**config.mk**
```make
export PLATFORM = ihp-sg13g2
export DESIGN_NAME = bshift_pipe
export DESIGN_NICKNAME = d
export VERILOG_FILES = /design/src/rtl/bshift_pipe.sv
export SDC_FILE = /design/constraint.sdc
export NUM_CORES = 1
export LEC_CHECK = 0
export ABC_AREA = 1
export BUFFER_PORTS_ARGS = -buffer_cell sg13g2_buf_4
export CAP_MARGIN = 0
export CORE_ASPECT_RATIO = 2
export CORE_MARGIN = 20
export CORE_UTILIZATION = 45
export CTS_CLUSTER_DIAMETER = 80
export DETAILED_ROUTE_END_ITERATION = 10
export SYNTH_ARGS = -nofsm -noshare
export SYNTH_HDL_FRONTEND = slang
export SYNTH_SLANG_ARGS = --single-unit
```
**constraint.sdc**
```tcl
create_clock -name clk_i -period 8.4 [get_ports clk_i]
set_input_delay 1.26 -clock clk_i [delete_from_list [all_inputs] [get_ports clk_i]]
set_output_delay 1.26 -clock clk_i [all_outputs]
set_load 0.02 [all_outputs]
```
**src/rtl/bshift_pipe.sv**
```systemverilog
// bshift_pipe: pipelined barrel shifter with valid/ready flow control.
//
// Modes (op_i): 00 SLL, 01 SRL, 10 SRA, 11 ROL. Right shifts are turned into
// left shifts by bit-reversing the operand on entry and the result on exit,
// so every stage only ever shifts left. The SRA fill bit is captured at the
// input and carried with the beat.
//
// Stage k resolves shift bits [k*BITS_PER_STAGE +: BITS_PER_STAGE], LSB group
// first; NSTG = ceil(log2(WIDTH)/BITS_PER_STAGE). Stages collapse bubbles:
// a stage loads when it is empty or when its successor loads from it.
//
// Optional build macro: BSHIFT_ONEHOT_EN
//   defined   - shift_i is WIDTH bits one-hot (highest set bit wins, all-zero
//               means shift 0); an extra register stage holds the encoded
//               amount, so latency is NSTG+1.
//   undefined - shift_i is a log2(WIDTH)-bit binary amount, latency NSTG.
//
// Ports:
//   clk_i, rst_i            clock, asynchronous active-high reset
//   in_valid_i/in_ready_o   input handshake
//   op_i, shift_i, tag_i, data_i   operation, amount, sideband tag, operand
//   out_valid_o/out_ready_i output handshake
//   tag_o, data_o           result tag and data (zero when out_valid_o=0)

module bshift_pipe #(
    parameter int WIDTH          = 64,
    parameter int BITS_PER_STAGE = 2,
    parameter int TAG_W          = 4
) (
    input  logic                     clk_i,
    input  logic                     rst_i,
    input  logic                     in_valid_i,
    output logic                     in_ready_o,
    input  logic [1:0]               op_i,
`ifdef BSHIFT_ONEHOT_EN
    input  logic [WIDTH-1:0]         shift_i,
`else
    input  logic [$clog2(WIDTH)-1:0] shift_i,
`endif
    input  logic [TAG_W-1:0]         tag_i,
    input  logic [WIDTH-1:0]         data_i,
    output logic                     out_valid_o,
    input  logic                     out_ready_i,
    output logic [TAG_W-1:0]         tag_o,
    output logic [WIDTH-1:0]         data_o
);

    localparam int SW   = $clog2(WIDTH);
    localparam int BPS  = BITS_PER_STAGE;
    localparam int NSTG = (SW + BPS - 1) / BPS;
    localparam int PW   = NSTG * BPS;

    localparam logic [1:0] OP_SRL = 2'b01;
    localparam logic [1:0] OP_SRA = 2'b10;
    localparam logic [1:0] OP_ROL = 2'b11;

    typedef struct packed {
        logic             valid;
        logic [1:0]       op;
        logic             fill;
        logic [SW-1:0]    shamt;
        logic [TAG_W-1:0] tag;
        logic [WIDTH-1:0] data;
    } beat_t;

    function automatic logic [WIDTH-1:0] bitrev(input logic [WIDTH-1:0] d);
        logic [WIDTH-1:0] r;
        for (int i = 0; i < WIDTH; i++) r[i] = d[WIDTH-1-i];
        return r;
    endfunction

    function automatic logic is_right(input logic [1:0] op);
        return (op == OP_SRL) || (op == OP_SRA);
    endfunction

    // Left shift through a double-width window: the low half supplies either
    // the fill bit or, for rotate, a second copy of the operand.
    function automatic logic [WIDTH-1:0] lshift(input logic [WIDTH-1:0] d,
                                                input logic rot,
                                                input logic fill,
                                                input logic [SW-1:0] s);
        logic [2*WIDTH-1:0] ext;
        ext = rot ? {d, d} : {d, {WIDTH{fill}}};
        ext = ext << s;
        return ext[2*WIDTH-1:WIDTH];
    endfunction

    // Keep only this stage's group of shift bits, at its true weight.
    function automatic logic [SW-1:0] stage_amt(input logic [SW-1:0] shamt, input int k);
        logic [PW-1:0] padded;
        logic [PW-1:0] grp;
        padded = PW'(shamt);
        grp = '0;
        grp[k*BPS +: BPS] = padded[k*BPS +: BPS];
        return grp[SW-1:0];
    endfunction

    logic [SW-1:0]   enc;
    beat_t           in_beat;
    beat_t           src0;
    beat_t           src   [NSTG];
    beat_t           stg_d [NSTG];
    beat_t           stg_q [NSTG];
    logic [NSTG-1:0] go;

`ifdef BSHIFT_ONEHOT_EN
    always_comb begin
        enc = '0;
        for (int i = 0; i < WIDTH; i++) begin
            if (shift_i[i]) enc = SW'(i);
        end
    end
`else
    assign enc = shift_i;
`endif

    always_comb begin
        in_beat       = '0;
        in_beat.valid = in_valid_i;
        in_beat.op    = op_i;
        in_beat.fill  = (op_i == OP_SRA) & data_i[WIDTH-1];
        in_beat.shamt = enc;
        in_beat.tag   = tag_i;
        in_beat.data  = is_right(op_i) ? bitrev(data_i) : data_i;
    end

    // Advance chain from the output back toward the input.
    always_comb begin
        logic g;
        go = '0;
        g  = out_ready_i;
        for (int k = NSTG - 1; k >= 0; k--) begin
            g     = !stg_q[k].valid | g;
            go[k] = g;
        end
    end

`ifdef BSHIFT_ONEHOT_EN
    beat_t pre_q;

    assign in_ready_o = !pre_q.valid | go[0];
    assign src0       = pre_q;

    always_ff @(posedge clk_i or posedge rst_i) begin
        if (rst_i) begin
            pre_q <= '0;
        end else if (in_ready_o) begin
            pre_q <= in_beat;
        end
    end
`else
    assign in_ready_o = go[0];
    assign src0       = in_beat;
`endif

    always_comb begin
        src[0] = src0;
        for (int k = 1; k < NSTG; k++) src[k] = stg_q[k-1];
        for (int k = 0; k < NSTG; k++) begin
            stg_d[k]      = src[k];
            stg_d[k].data = lshift(src[k].data, src[k].op == OP_ROL, src[k].fill,
                                   stage_amt(src[k].shamt, k));
        end
    end

    always_ff @(posedge clk_i or posedge rst_i) begin
        if (rst_i) begin
            for (int k = 0; k < NSTG; k++) stg_q[k] <= '0;
        end else begin
            for (int k = 0; k < NSTG; k++) begin
                if (go[k]) stg_q[k] <= stg_d[k];
            end
        end
    end

    assign out_valid_o = stg_q[NSTG-1].valid;

    always_comb begin
        data_o = '0;
        tag_o  = '0;
        if (stg_q[NSTG-1].valid) begin
            data_o = is_right(stg_q[NSTG-1].op) ? bitrev(stg_q[NSTG-1].data)
                                                : stg_q[NSTG-1].data;
            tag_o  = stg_q[NSTG-1].tag;
        end
    end

endmodule
```
# [Word level (Yosys, flattened, before mapping)]
# Index checks and enable logic that the tools add are counted.
[classes] n_eq_ne=7 shift=3 mux=7 n_bitwise=4 n_reduce_logical=5
[ops] op="$mux 64" count=6
[ops] op="$shl 128x2->128" count=1
[ops] op="$shl 128x4->128" count=1
[ops] op="$shl 128x6->128" count=1
[ops] op="$eq 2x2->1 const B" count=5
[ops] op="$eq 2x1->1 const B" count=2
[ops] op="$mux 4" count=1
[ops] op="$logic_not 1->1" count=3
[ops] op="$or 1x1->1" count=3
[ops] op="$logic_or 1x1->1" count=2
[ops] op="$and 1x1->1" count=1
[word_totals] regBits=227 input_bits=80 out_inout_bits=70 word_cells=42

# [Logic depth before layout (Yosys ltp)]
# Gate-level depths: netlist of the first run.
[depth] word_depth=5 ltp_mapped=14 depth_no_buf=8

# [Worst setup path before layout of the first run]
# No wires, ideal clock.
[synth_timing] path_type="input to output" start="input out_ready_i" end="output in_ready_o" arrival_time_ns=1.933 path_slack_ns=5.207 stages=11 path_buffers=5 path_cell_list="nor2b_2 buf_8 inv_4 nor2_2 buf_8 inv_2 nor2_2 buf_8 inv_2 buf_8 buf_8"
[synth_via] elab_chain_cells=3
[synth_rtl] item="from (decl)" line_no="43" text="input logic out_ready_i,"
[synth_rtl] item="$or 1x1->1 (3 in a row)" line_no="133" text="g = !stg_q[k].valid | g;"
[synth_rtl] item="to (decl)" line_no="33" text="output logic in_ready_o,"
# No other way between the ends.

# [Worst setup path in the final report of the first run]
[layout_timing] start="register stg_q[75] (netlist name)" end="output data_o[29]"
[layout_via] elab_chain_cells=4
[layout_rtl] item="from (decl)" line_no="103" text="beat_t stg_q [NSTG];"
[layout_rtl] item="from (signal, indexed assignment)" line_no="171" text="if (go[k]) stg_q[k] <= stg_d[k];"
[layout_rtl] item="$eq 2x1->1 / $eq 2x2->1 (equally long branches)" line_no="73" text="return (op == OP_SRL) || (op == OP_SRA);"
[layout_rtl] item="$logic_or 1x1->1 *" line_no="73"
[layout_rtl] item="$mux 64 *" line_no="182" text="data_o = is_right(stg_q[NSTG-1].op) ? bitrev(stg_q[NSTG-1].data)"
[layout_rtl] item="$mux 64 *" line_no="181" text="if (stg_q[NSTG-1].valid) begin"
[layout_rtl] item="to (decl)" line_no="45" text="output logic [WIDTH-1:0] data_o"
# Mark *: on every way between the ends. The rest lies on a longest branch, timed or not.

==> impl_metrics.xml, run 1 <==
<?xml version="1.0" encoding="UTF-8"?>
<metrics>
  <group name="outcome">
    <metric name="status" unit="">completed</metric>
  </group>
  <group name="timing">
    <metric name="final_max_slew_viol_count" unit="">0</metric>
    <metric name="skew" unit="ns">0.00682</metric>
    <metric name="timing.final.crit_period" unit="ns">3.68</metric>
    <metric name="grt_setup_unrepaired" unit="">no</metric>
    <metric name="tightestPinTransition" unit="ns">0.420</metric>
    <metric name="final_hold_violations" unit="">0</metric>
    <metric name="setup_tns" unit="ns">0</metric>
    <metric name="final-setup-viol-count" unit="">0</metric>
    <metric name="timing.slew.headroom" unit="">0.833</metric>
    <metric name="hold_slack" unit="ns">0.285</metric>
    <metric name="timing_limited_maximum_frequency" unit="MHz">272</metric>
    <metric name="drv_fanout" unit="">0</metric>
    <metric name="final_critical_path_setup_slack" unit="ns">4.72</metric>
    <metric name="share_of_the_clock_period_used_by_the_worst_path" unit="">0.438</metric>
  </group>
  <group name="worst_setup_path">
    <metric name="worstPathCellList" unit="">xnor2_1, buf_1, buf_1, buf_1, buf_1, buf_1, buf_1, buf_1, buf_1, o21ai_1, a21oi_1, buf_4</metric>
    <metric name="worst-endpoint-arrival" unit="ns">2.42</metric>
    <metric name="timing.critical_path.max_delay_family" unit="">buffers and inverters</metric>
    <metric name="worst-endpoint-required" unit="ns">7.14</metric>
    <metric name="cpMostUsedCell" unit="">sg13g2_buf_1</metric>
    <metric name="critPathCaptureType" unit="">output pin</metric>
    <metric name="max_fanout_on_critical_path" unit="">8</metric>
    <metric name="crit_type" unit="">flop to output pin</metric>
    <metric name="critical-path-max-stage-delay" unit="ns">0.26</metric>
    <metric name="slowest_cell_on_the_critical_path" unit="">sg13g2_xnor2_1</metric>
    <metric name="crit_start" unit="">stg_q[75]$_DFFE_PP0P_</metric>
    <metric name="cp.buffers_inverters" unit="">9</metric>
    <metric name="crit_path_start_kind" unit="">flop</metric>
    <metric name="regToRegStartpoint" unit="">out_valid_o$_DFFE_PP0P_</metric>
  </group>
  <group name="drt">
    <metric name="wl_per_cell" unit="µm">26.3</metric>
    <metric name="avgViaCountPerCell" unit="">6.48</metric>
    <metric name="routed-via-count" unit="">16400</metric>
    <metric name="drt_first_pass_iters" unit="">5</metric>
    <metric name="initialDrtViolationCount" unit="">1382</metric>
    <metric name="detailroute.wirelength.metal4" unit="mm">6.99</metric>
    <metric name="metal3_wirelength" unit="mm">23.9</metric>
    <metric name="metal2_length" unit="mm">35.8</metric>
    <metric name="drc" unit="">0</metric>
    <metric name="wirelength" unit="mm">66.7</metric>
    <metric name="ant_nets" unit="">0</metric>
  </group>
  <group name="clock_network">
    <metric name="clock_path_buffers" unit="">3</metric>
    <metric name="cts-root-buf" unit="">sg13g2_buf_16</metric>
    <metric name="postCtsSetupRepairBufs" unit="">0</metric>
    <metric name="cts_tree" unit="">built</metric>
    <metric name="clock_sinks" unit="">221</metric>
    <metric name="cts_max_level" unit="">2</metric>
    <metric name="clkLatencyLatePin" unit="ns">0.25</metric>
    <metric name="cts_buffers" unit="">33</metric>
    <metric name="path_clk_slew" unit="ns">0.03</metric>
    <metric name="cts_hold_repair.buffers" unit="">0</metric>
    <metric name="cts.repair.resized" unit="">0</metric>
  </group>
  <group name="synthesis">
    <metric name="synth_most_common_cell" unit="">sg13g2_nand3_1</metric>
    <metric name="netlist_area" unit="mm²">0.0278</metric>
    <metric name="syn-instance-count" unit="">2258</metric>
    <metric name="synth_comb_area_leader" unit="">simple AND/OR/NAND/NOR gates</metric>
    <metric name="synth-main-ff-cell" unit="">sg13g2_dfrbpq_1</metric>
    <metric name="yosysTopAreaCellShare" unit="">0.390</metric>
    <metric name="synthTopCellsByCount" unit="">sg13g2_nand3_1 (472), sg13g2_nand2_1 (470), sg13g2_o21ai_1 (321)</metric>
    <metric name="synth-warning-count" unit="">1</metric>
    <metric name="synth_seq_cells" unit="">221</metric>
    <metric name="muxShareOfSynthArea" unit="">0.00457</metric>
    <metric name="post_synth_num_cell_types" unit="">24</metric>
    <metric name="synth-compound-area-share" unit="">0.171</metric>
    <metric name="synthTopCellsByArea" unit="">sg13g2_dfrbpq_1 (39%), sg13g2_nand3_1 (15%), sg13g2_nand2_1 (12%)</metric>
    <metric name="synth_xor_area_frac" unit="">0.000523</metric>
    <metric name="synth_fp_nets" unit="">2338</metric>
    <metric name="yosysTopAreaCell" unit="">sg13g2_dfrbpq_1</metric>
    <metric name="synthSimpleGateAreaFrac" unit="">0.320</metric>
    <metric name="ys_seq_area_frac" unit="">0.390</metric>
    <metric name="avgSynthCellArea" unit="µm²">12.3</metric>
  </group>
  <group name="finish">
    <metric name="fillCellCount" unit="">3721</metric>
    <metric name="fin_nets" unit="">2619</metric>
    <metric name="diodes" unit="">0</metric>
    <metric name="final_core_util" unit="">0.521</metric>
    <metric name="seq_area" unit="mm²">0.0108</metric>
    <metric name="synthToLayoutAreaGrowth" unit="%">14.2</metric>
    <metric name="drive_above_1_share" unit="">0.0760</metric>
    <metric name="multi_input_area" unit="mm²">0.0138</metric>
  </group>
  <group name="job">
    <metric name="drv.max_cap_violation_count" unit="">0</metric>
  </group>
  <group name="pwr">
    <metric name="report.power.total" unit="mW">3.91</metric>
    <metric name="peakVddDrop" unit="µV">3510</metric>
    <metric name="power_leakage" unit="nW">1970</metric>
    <metric name="power_per_cell_area" unit="mW/mm²">123</metric>
  </group>
  <group name="floorplanning">
    <metric name="die_area" unit="mm²">0.0844</metric>
    <metric name="floorplan.die.height" unit="µm">391</metric>
    <metric name="num_io_pins" unit="">150</metric>
    <metric name="die_width" unit="µm">216</metric>
    <metric name="placement_rows" unit="">92</metric>
    <metric name="core" unit="mm²">0.0609</metric>
    <metric name="tap_cells" unit="">0</metric>
    <metric name="initial_utilization" unit="">0.456</metric>
  </group>
  <group name="global_routing">
    <metric name="grt_start_max_net_pins" unit="">9</metric>
    <metric name="grt_pass1_wl" unit="mm">101</metric>
    <metric name="grt-ovfl-total" unit="">0</metric>
    <metric name="grt_use_total" unit="">0.102</metric>
    <metric name="antenna_violations_before_repair" unit="">0</metric>
    <metric name="first_global_vias" unit="">15300</metric>
  </group>
  <group name="place">
    <metric name="dp_slack" unit="ns">4.98</metric>
    <metric name="globalplace.congestion" unit="">0.573</metric>
    <metric name="port-buffer-count" unit="">149</metric>
    <metric name="half_perimeter_wire_length_of_the_detailed_placement_result" unit="mm">57.1</metric>
  </group>
  <group name="min_path">
    <metric name="hold_path.class" unit="">flop to flop</metric>
    <metric name="hold_path_startpoint" unit="">src[67]$_DFFE_PP0P_</metric>
  </group>
</metrics>
## layout by cell type, fill, tap and decap left out, drive strengths merged, types with 14 or more instances in the layout
master,Yosys,final
o21ai,321,321
nand3,472,472
dfrbpq,221,221
a21oi,142,142
a21o,14,14
nand2,473,473
buf,191,471
a22oi,35,35
inv,242,242
nor2,61,61
nand2b,75,75
## sequential cells by signal (all words and copies together) (netlist names)
| register | cells |
|---|---|
| src | 150 |
| out_valid_o | 1 |
| stg_q | 70 |
## through the flow
stage / area (µm²) / instances
floorplan: 27800 / 2258
global placement: 30200 / 2504
detailed placement: 30200 / 2504
CTS: 31700 / 2538
global route: 31700 / 2538
finish: 31700 / 2538
## cell families (layout without fill, tap and decap cells)
family                 count (synthesis)  count (layout)
XOR/XNOR                               1               1
flip-flops                           221             221
AO/OA/AOI/OAI                        512             512
AND/OR/NAND/NOR                     1084            1084
buffers and inverters                433             713
multiplexers                           7               7
## tightest hold or removal path, cell delays in order, from the launching register on
cell and delay, ns:
sg13g2_dfrbpq_1 0.17, sg13g2_nand2_1 0.04, sg13g2_o21ai_1 0.04
## layout make-up
type,count,share of cell area
repair buffers,437,0.134
inverters,242,0.0418
flip-flops and latches,221,0.341
multi-input cells,1604,0.435
clock buffers,34,0.0479
## where the power goes
part / switching [mW] / internal [mW] / total (mW)
sequential: 0.104 / 1.73 / 1.83
clock: 0.294 / 0.580 / 0.875
combinational: 0.751 / 0.456 / 1.21
## layer usage
layer   part of all wire  GRT usage
Metal2              0.54      0.285
Metal3              0.36      0.128
Metal4              0.10     0.0130
Metal5          0.000060          0
## path summary, 6_finish.rpt
| check | end | slack (ns) | cells after the start |
|---|---|---|---|
| worst max-delay path | data_o[29] | 4.72 | 12 |
| worst min-delay path | src[67]$_DFFE_PP0P_ | 0.29 | 2 |
| worst max register to register | src[110]$_DFFE_PP0P_ | 6.11 | 13 |
| worst min register to register | src[67]$_DFFE_PP0P_ | 0.29 | 2 |
| max in group asynchronous | src[38]$_DFFE_PP0P_ | 5.76 | 8 |
| min in group asynchronous | src[67]$_DFFE_PP0P_ | 1.30 | 2 |
Power figures use the tool's default switching activity.
==> run 2: changes to the inputs <==
==> constraint.sdc (replaced) <==
create_clock -name clk_i -period 3.7 [get_ports clk_i]
set_input_delay 0.555 -clock clk_i [delete_from_list [all_inputs] [get_ports clk_i]]
set_output_delay 0.555 -clock clk_i [all_outputs]
set_load 0.02 [all_outputs]
==> run 2 against run 1 <==
  * Worst setup slack worse by 3.3 ns
  * Clock skew about the same
  * Die area unchanged
  * Critical endpoint is now data_o[18]
  * Largest cell class unchanged
==> impl_metrics.xml, run 2 (same netlist as run 1, synthesis figures left out) <==
<?xml version="1.0" encoding="UTF-8"?>
<metrics>
  <group name="global_routing">
    <metric name="grt-ovfl-total" unit="">0</metric>
    <metric name="grt_pass1_wl" unit="mm">101</metric>
    <metric name="grt_start_max_net_pins" unit="">9</metric>
    <metric name="antenna_violations_before_repair" unit="">0</metric>
    <metric name="first_global_vias" unit="">15400</metric>
    <metric name="grt_use_total" unit="">0.103</metric>
  </group>
  <group name="pwr">
    <metric name="power_frac_comb" unit="">0.309</metric>
    <metric name="power_per_cell_area" unit="mW/mm²">280</metric>
    <metric name="switching_share" unit="">0.294</metric>
    <metric name="power.net_switching" unit="mW">2.61</metric>
    <metric name="power_leakage" unit="nW">1970</metric>
    <metric name="cell_internal_pwr" unit="mW">6.28</metric>
    <metric name="clock_power_share" unit="">0.224</metric>
    <metric name="power_frac_seq" unit="">0.467</metric>
    <metric name="peakVddDrop" unit="µV">7570</metric>
  </group>
  <group name="timing">
    <metric name="final_max_slew_viol_count" unit="">0</metric>
    <metric name="timing.final.crit_period" unit="ns">2.29</metric>
    <metric name="drv_fanout" unit="">0</metric>
    <metric name="final-setup-viol-count" unit="">0</metric>
    <metric name="timing_limited_maximum_frequency" unit="MHz">436</metric>
    <metric name="setup_tns" unit="ns">0</metric>
    <metric name="share_of_the_clock_period_used_by_the_worst_path" unit="">0.620</metric>
    <metric name="grt_setup_unrepaired" unit="">no</metric>
    <metric name="tightestPinTransition" unit="ns">0.377</metric>
    <metric name="final_hold_violations" unit="">0</metric>
    <metric name="timing.slew.headroom" unit="">0.850</metric>
    <metric name="hold_slack" unit="ns">0.286</metric>
    <metric name="skew" unit="ns">0.00701</metric>
  </group>
  <group name="drt">
    <metric name="metal2_length" unit="mm">35.2</metric>
    <metric name="initialDrtViolationCount" unit="">1434</metric>
    <metric name="routed-via-count" unit="">16300</metric>
    <metric name="detailroute.wirelength.metal4" unit="mm">7.61</metric>
    <metric name="drc" unit="">0</metric>
    <metric name="drt_first_pass_iters" unit="">5</metric>
    <metric name="wirelength" unit="mm">66.7</metric>
    <metric name="avgViaCountPerCell" unit="">6.42</metric>
    <metric name="metal3_wirelength" unit="mm">23.9</metric>
    <metric name="wl_per_cell" unit="µm">26.2</metric>
    <metric name="ant_nets" unit="">0</metric>
  </group>
  <group name="place">
    <metric name="post-place-cells" unit="">2512</metric>
    <metric name="port-buffer-count" unit="">149</metric>
    <metric name="globalplace.congestion" unit="">0.594</metric>
    <metric name="half_perimeter_wire_length_of_the_detailed_placement_result" unit="mm">57.0</metric>
  </group>
  <group name="min_path">
    <metric name="hold_path.class" unit="">flop to flop</metric>
    <metric name="hold_path_startpoint" unit="">src[64]$_DFFE_PP0P_</metric>
  </group>
  <group name="clock_network">
    <metric name="cts_max_level" unit="">2</metric>
    <metric name="clock_path_buffers" unit="">3</metric>
    <metric name="cts_tree" unit="">built</metric>
    <metric name="path_clk_slew" unit="ns">0.02</metric>
    <metric name="cts_hold_repair.buffers" unit="">0</metric>
    <metric name="cts-root-buf" unit="">sg13g2_buf_16</metric>
    <metric name="clkLatencyLatePin" unit="ns">0.25</metric>
    <metric name="clock_sinks" unit="">221</metric>
    <metric name="cts.repair.resized" unit="">0</metric>
    <metric name="cts_buffers" unit="">33</metric>
    <metric name="postCtsSetupRepairBufs" unit="">0</metric>
  </group>
  <group name="worst_setup_path">
    <metric name="critPathCaptureType" unit="">output pin</metric>
    <metric name="crit_type" unit="">flop to output pin</metric>
    <metric name="worstPathCellList" unit="">xnor2_1, buf_1, buf_1, buf_1, buf_1, o21ai_1, a21oi_1, buf_4</metric>
    <metric name="regToRegStartpoint" unit="">out_valid_o$_DFFE_PP0P_</metric>
    <metric name="crit_path_start_kind" unit="">flop</metric>
    <metric name="max_fanout_on_critical_path" unit="">7</metric>
    <metric name="worst-endpoint-arrival" unit="ns">1.74</metric>
    <metric name="worst-endpoint-required" unit="ns">3.14</metric>
    <metric name="critical-path-max-stage-delay" unit="ns">0.31</metric>
    <metric name="crit_start" unit="">stg_q[75]$_DFFE_PP0P_</metric>
    <metric name="cpMostUsedCell" unit="">sg13g2_buf_1</metric>
    <metric name="slowest_cell_on_the_critical_path" unit="">sg13g2_xnor2_1</metric>
  </group>
  <group name="finish">
    <metric name="synthToLayoutAreaGrowth" unit="%">14.4</metric>
    <metric name="instances_no_fill" unit="">2546</metric>
    <metric name="fin_nets" unit="">2627</metric>
    <metric name="fillCellCount" unit="">3721</metric>
    <metric name="drive_above_1_share" unit="">0.0766</metric>
    <metric name="largest_reg_flops" unit="">150</metric>
    <metric name="commonest_cells_after_routing_fill_and_taps_aside" unit="">sg13g2_nand3_1 (472), sg13g2_nand2_1 (470), sg13g2_o21ai_1 (321)</metric>
    <metric name="diodes" unit="">0</metric>
    <metric name="layout_commonest_cell" unit="">sg13g2_nand3_1</metric>
  </group>
  <group name="floorplanning">
    <metric name="placement_rows" unit="">92</metric>
    <metric name="num_io_pins" unit="">150</metric>
    <metric name="floorplan.die.height" unit="µm">391</metric>
    <metric name="initial_utilization" unit="">0.456</metric>
    <metric name="tap_cells" unit="">0</metric>
    <metric name="core" unit="mm²">0.0609</metric>
    <metric name="die_area" unit="mm²">0.0844</metric>
    <metric name="die_width" unit="µm">216</metric>
  </group>
  <group name="outcome">
    <metric name="status" unit="">completed</metric>
  </group>
  <group name="job">
    <metric name="drv.max_cap_violation_count" unit="">0</metric>
  </group>
</metrics>
## run 2: critical path: cells and delay by family, from the launching register on
family	cells	cell delay, ns
buf+inv	5	0.82
flops	1	0.19
xor+xnor	1	0.31
compound gates	2	0.18
## run 2: layer usage
metal   share of wire  vias to the layer above  track usage
Metal1              -                     8251            -
Metal2           0.53                     7339        0.281
Metal3           0.36                      747        0.128
Metal4           0.11                        4       0.0185
Metal5       0.000030                        -            0
## run 2: path summary, 6_finish.rpt
path,endpoint,slack [ns],cells past startpoint
max,data_o[18],1.41,8
min,src[64]$_DFFE_PP0P_,0.29,2
max reg2reg,src[112]$_DFFE_PP0P_,1.61,12
min reg2reg,src[64]$_DFFE_PP0P_,0.29,2
max in group asynchronous,src[39]$_DFFE_PP0P_,2.16,6
min in group asynchronous,stg_q[64]$_DFFE_PP0P_,0.61,2
## run 2: per-stage QoR
stage | instance area, µm² | utilization | total power [mW] | setup slack, ns
floorplan | 27800 | - | 5.81 | 1.04
global placement | 30300 | 0.497 | 6.89 | 1.49
detailed placement | 30300 | 0.497 | 6.92 | 1.42
CTS | 31800 | 0.522 | 8.92 | 1.29
global route | 31800 | 0.522 | 9.34 | 1.12
finish | 31800 | 0.522 | 8.89 | 1.41
## run 2: power groups by stage
stage / sequential (mW) / combinational [mW] / clock [mW]
final: 4.15 / 2.74 / 1.99
after global routing: 4.19 / 3.04 / 2.10
after CTS: 4.15 / 2.76 / 2.01
after detailed placement: 4.17 / 2.74 / 0
after global placement: 4.17 / 2.72 / 0
after floorplan: 4.10 / 1.71 / 0
## run 2: cell type report
cell class / instances / area [µm²] / share of cell area
inverter: 242 / 1330 / 0.0418
sequential: 221 / 10800 / 0.341
multi-input combinational: 1604 / 13800 / 0.434
clock buffer: 34 / 1520 / 0.0478
timing repair buffer: 445 / 4310 / 0.136
==> run 3: changes to the inputs <==
--- a/config.mk
+++ b/config.mk
@@ -13,6 +13,7 @@
 export CORE_UTILIZATION = 45
 export CTS_CLUSTER_DIAMETER = 80
 export DETAILED_ROUTE_END_ITERATION = 10
+export PLACE_DENSITY = 0.66
 export SYNTH_ARGS = -nofsm -noshare
 export SYNTH_HDL_FRONTEND = slang
 export SYNTH_SLANG_ARGS = --single-unit
==> constraint.sdc (replaced) <==
create_clock -name clk_i -period 2.01 [get_ports clk_i]
set_input_delay 0.3015 -clock clk_i [delete_from_list [all_inputs] [get_ports clk_i]]
set_output_delay 0.3015 -clock clk_i [all_outputs]
set_load 0.02 [all_outputs]
==> run 3 against run 2 <==
  * Via count increased by 0.59%
  * Global-route usage is 0.25 points higher
  * Power increased by 85%
  * Highest routed layer unchanged
==> impl_metrics.xml, run 3 (same netlist as run 1, synthesis figures left out) <==
<?xml version="1.0" encoding="UTF-8"?>
<metrics>
  <group name="outcome">
    <metric name="status" unit="">completed</metric>
  </group>
  <group name="pwr">
    <metric name="power_per_cell_area" unit="mW/mm²">513</metric>
    <metric name="peakVddDrop" unit="µV">23900</metric>
    <metric name="report.power.total" unit="mW">16.4</metric>
    <metric name="power_leakage" unit="nW">1980</metric>
  </group>
  <group name="finish">
    <metric name="drive_above_1_share" unit="">0.0846</metric>
    <metric name="diodes" unit="">0</metric>
    <metric name="commonest_cells_after_routing_fill_and_taps_aside" unit="">sg13g2_nand3_1 (472), sg13g2_nand2_1 (470), sg13g2_o21ai_1 (321)</metric>
    <metric name="layout_commonest_cell" unit="">sg13g2_nand3_1</metric>
    <metric name="fin_nets" unit="">2645</metric>
    <metric name="largest_reg_flops" unit="">150</metric>
    <metric name="synthToLayoutAreaGrowth" unit="%">15.3</metric>
  </group>
  <group name="clock_network">
    <metric name="cts_hold_repair.buffers" unit="">0</metric>
    <metric name="clkLatencyLatePin" unit="ns">0.25</metric>
    <metric name="cts.repair.resized" unit="">0</metric>
    <metric name="path_clk_slew" unit="ns">0.02</metric>
    <metric name="clock_sinks" unit="">221</metric>
    <metric name="clock_path_buffers" unit="">3</metric>
    <metric name="postCtsSetupRepairBufs" unit="">0</metric>
    <metric name="cts_tree" unit="">built</metric>
    <metric name="cts_buffers" unit="">33</metric>
    <metric name="cts_max_level" unit="">2</metric>
    <metric name="cts-root-buf" unit="">sg13g2_buf_16</metric>
  </group>
  <group name="drt">
    <metric name="ant_nets" unit="">0</metric>
    <metric name="avgViaCountPerCell" unit="">6.41</metric>
    <metric name="wl_per_cell" unit="µm">26.6</metric>
    <metric name="drt_first_pass_iters" unit="">5</metric>
    <metric name="drc" unit="">0</metric>
    <metric name="routed-via-count" unit="">16400</metric>
    <metric name="detailroute.wirelength.metal4" unit="mm">8.26</metric>
    <metric name="metal2_length" unit="mm">36.1</metric>
    <metric name="metal3_wirelength" unit="mm">23.8</metric>
    <metric name="initialDrtViolationCount" unit="">1216</metric>
    <metric name="route.top_layer_used" unit="">Metal5</metric>
    <metric name="wirelength" unit="mm">68.2</metric>
  </group>
  <group name="floorplanning">
    <metric name="floorplan.die.height" unit="µm">391</metric>
    <metric name="tap_cells" unit="">0</metric>
    <metric name="die_width" unit="µm">216</metric>
    <metric name="placement_rows" unit="">92</metric>
    <metric name="num_io_pins" unit="">150</metric>
    <metric name="core" unit="mm²">0.0609</metric>
    <metric name="die_area" unit="mm²">0.0844</metric>
    <metric name="initial_utilization" unit="">0.456</metric>
  </group>
  <group name="global_routing">
    <metric name="grt-ovfl-total" unit="">0</metric>
    <metric name="grt_start_max_net_pins" unit="">9</metric>
    <metric name="first_global_vias" unit="">15400</metric>
    <metric name="grt_pass1_wl" unit="mm">104</metric>
    <metric name="grt_use_total" unit="">0.105</metric>
    <metric name="antenna_violations_before_repair" unit="">1</metric>
  </group>
  <group name="timing">
    <metric name="hold_slack" unit="ns">0.216</metric>
    <metric name="drv_fanout" unit="">0</metric>
    <metric name="share_of_the_clock_period_used_by_the_worst_path" unit="">0.909</metric>
    <metric name="tightestPinTransition" unit="ns">0.459</metric>
    <metric name="timing.final.crit_period" unit="ns">1.83</metric>
    <metric name="grt_setup_unrepaired" unit="">no</metric>
    <metric name="timing.slew.headroom" unit="">0.817</metric>
    <metric name="skew" unit="ns">0.00824</metric>
    <metric name="final_hold_violations" unit="">0</metric>
    <metric name="timing_limited_maximum_frequency" unit="MHz">547</metric>
    <metric name="final_max_slew_viol_count" unit="">0</metric>
    <metric name="final-setup-viol-count" unit="">0</metric>
    <metric name="setup_tns" unit="ns">0</metric>
  </group>
  <group name="worst_setup_path">
    <metric name="cp.buffers_inverters" unit="">5</metric>
    <metric name="crit_path_start_kind" unit="">flop</metric>
    <metric name="crit_type" unit="">flop to output pin</metric>
    <metric name="worst-endpoint-required" unit="ns">1.71</metric>
    <metric name="timing.critical_path.max_delay_family" unit="">buffers and inverters</metric>
    <metric name="critPathCaptureType" unit="">output pin</metric>
    <metric name="worst-endpoint-arrival" unit="ns">1.53</metric>
    <metric name="slowest_cell_on_the_critical_path" unit="">sg13g2_dfrbpq_1</metric>
    <metric name="critical-path-max-stage-delay" unit="ns">0.23</metric>
    <metric name="cpMostUsedCell" unit="">sg13g2_buf_1</metric>
    <metric name="max_fanout_on_critical_path" unit="">8</metric>
    <metric name="worstPathCellList" unit="">buf_1, buf_1, buf_1, buf_1, o21ai_1, a21oi_1, buf_4</metric>
  </group>
  <group name="min_path">
    <metric name="hold_path.class" unit="">primary input to flop</metric>
  </group>
  <group name="place">
    <metric name="globalplace.congestion" unit="">0.565</metric>
    <metric name="half_perimeter_wire_length_of_the_detailed_placement_result" unit="mm">59.0</metric>
    <metric name="port-buffer-count" unit="">149</metric>
  </group>
  <group name="job">
    <metric name="drv.max_cap_violation_count" unit="">0</metric>
  </group>
</metrics>
[run 3: changes by cell type in the layout (fill, tap and decap cells not counted), sizes merged]
cell	delta
buf	+18
[run 3: metrics by stage]
stage                      util  setup slack, ns  std cells  instance area [µm²]
after floorplan               -            0.529       2258                27800
after global routing      0.525          0.00412       2564                32000
after CTS                 0.525            0.125       2564                32000
after detailed placement  0.501            0.159       2530                30500
final                     0.525            0.183       2564                32000
after global placement    0.500            0.254       2529                30500
[run 3: worst register-to-register path, delay by kind of cell, from the launching register on]
| kind | cells | stage delay (ns) |
|---|---|---|
| buffers and inverters | 5 | 0.68 |
| and+or+nand+nor | 3 | 0.60 |
| DFF | 1 | 0.23 |
| muxes | 1 | 0.18 |
[run 3: worst paths after layout]
| path | start | endpoint | slack, ns | cells after the start |
|---|---|---|---|---|
| setup reg to reg | out_valid_o$_DFFE_PP0P_ | src[150]$_DFFE_PP0P_ | 0.21 | 9 |
| max in group asynchronous | rst_i | src[59]$_DFFE_PP0P_ | 1.10 | 5 |
| min in group asynchronous | rst_i | src[91]$_DFFE_PP0P_ | 0.39 | 3 |
| hold / removal | in_valid_i | src[155]$_DFFE_PP0P_ | 0.22 | 2 |
| hold reg to reg | src[65]$_DFFE_PP0P_ | src[65]$_DFFE_PP0P_ | 0.29 | 2 |
| setup / recovery | out_valid_o$_DFFE_PP0P_ | data_o[15] | 0.18 | 7 |
[run 3: layout make-up]
type	count	area, µm²
Sequential cell	221	10800
Timing Repair Buffer	463	4540
Fill cell	3635	28900
Clock buffer	34	1520
Multi-Input combinational cell	1604	13800
Inverter	242	1330
[run 3: where the power goes]
group	internal, mW	switching, mW
Clock	2.42	1.22
Sequential	7.22	0.454
Combinational	1.95	3.16
[run 3: routing by layer]
metal   global-route usage  up-vias
Metal5                   0        -
Metal2               0.288     7351
Metal1                   -     8303
Metal4              0.0214       10
Metal3               0.128      774
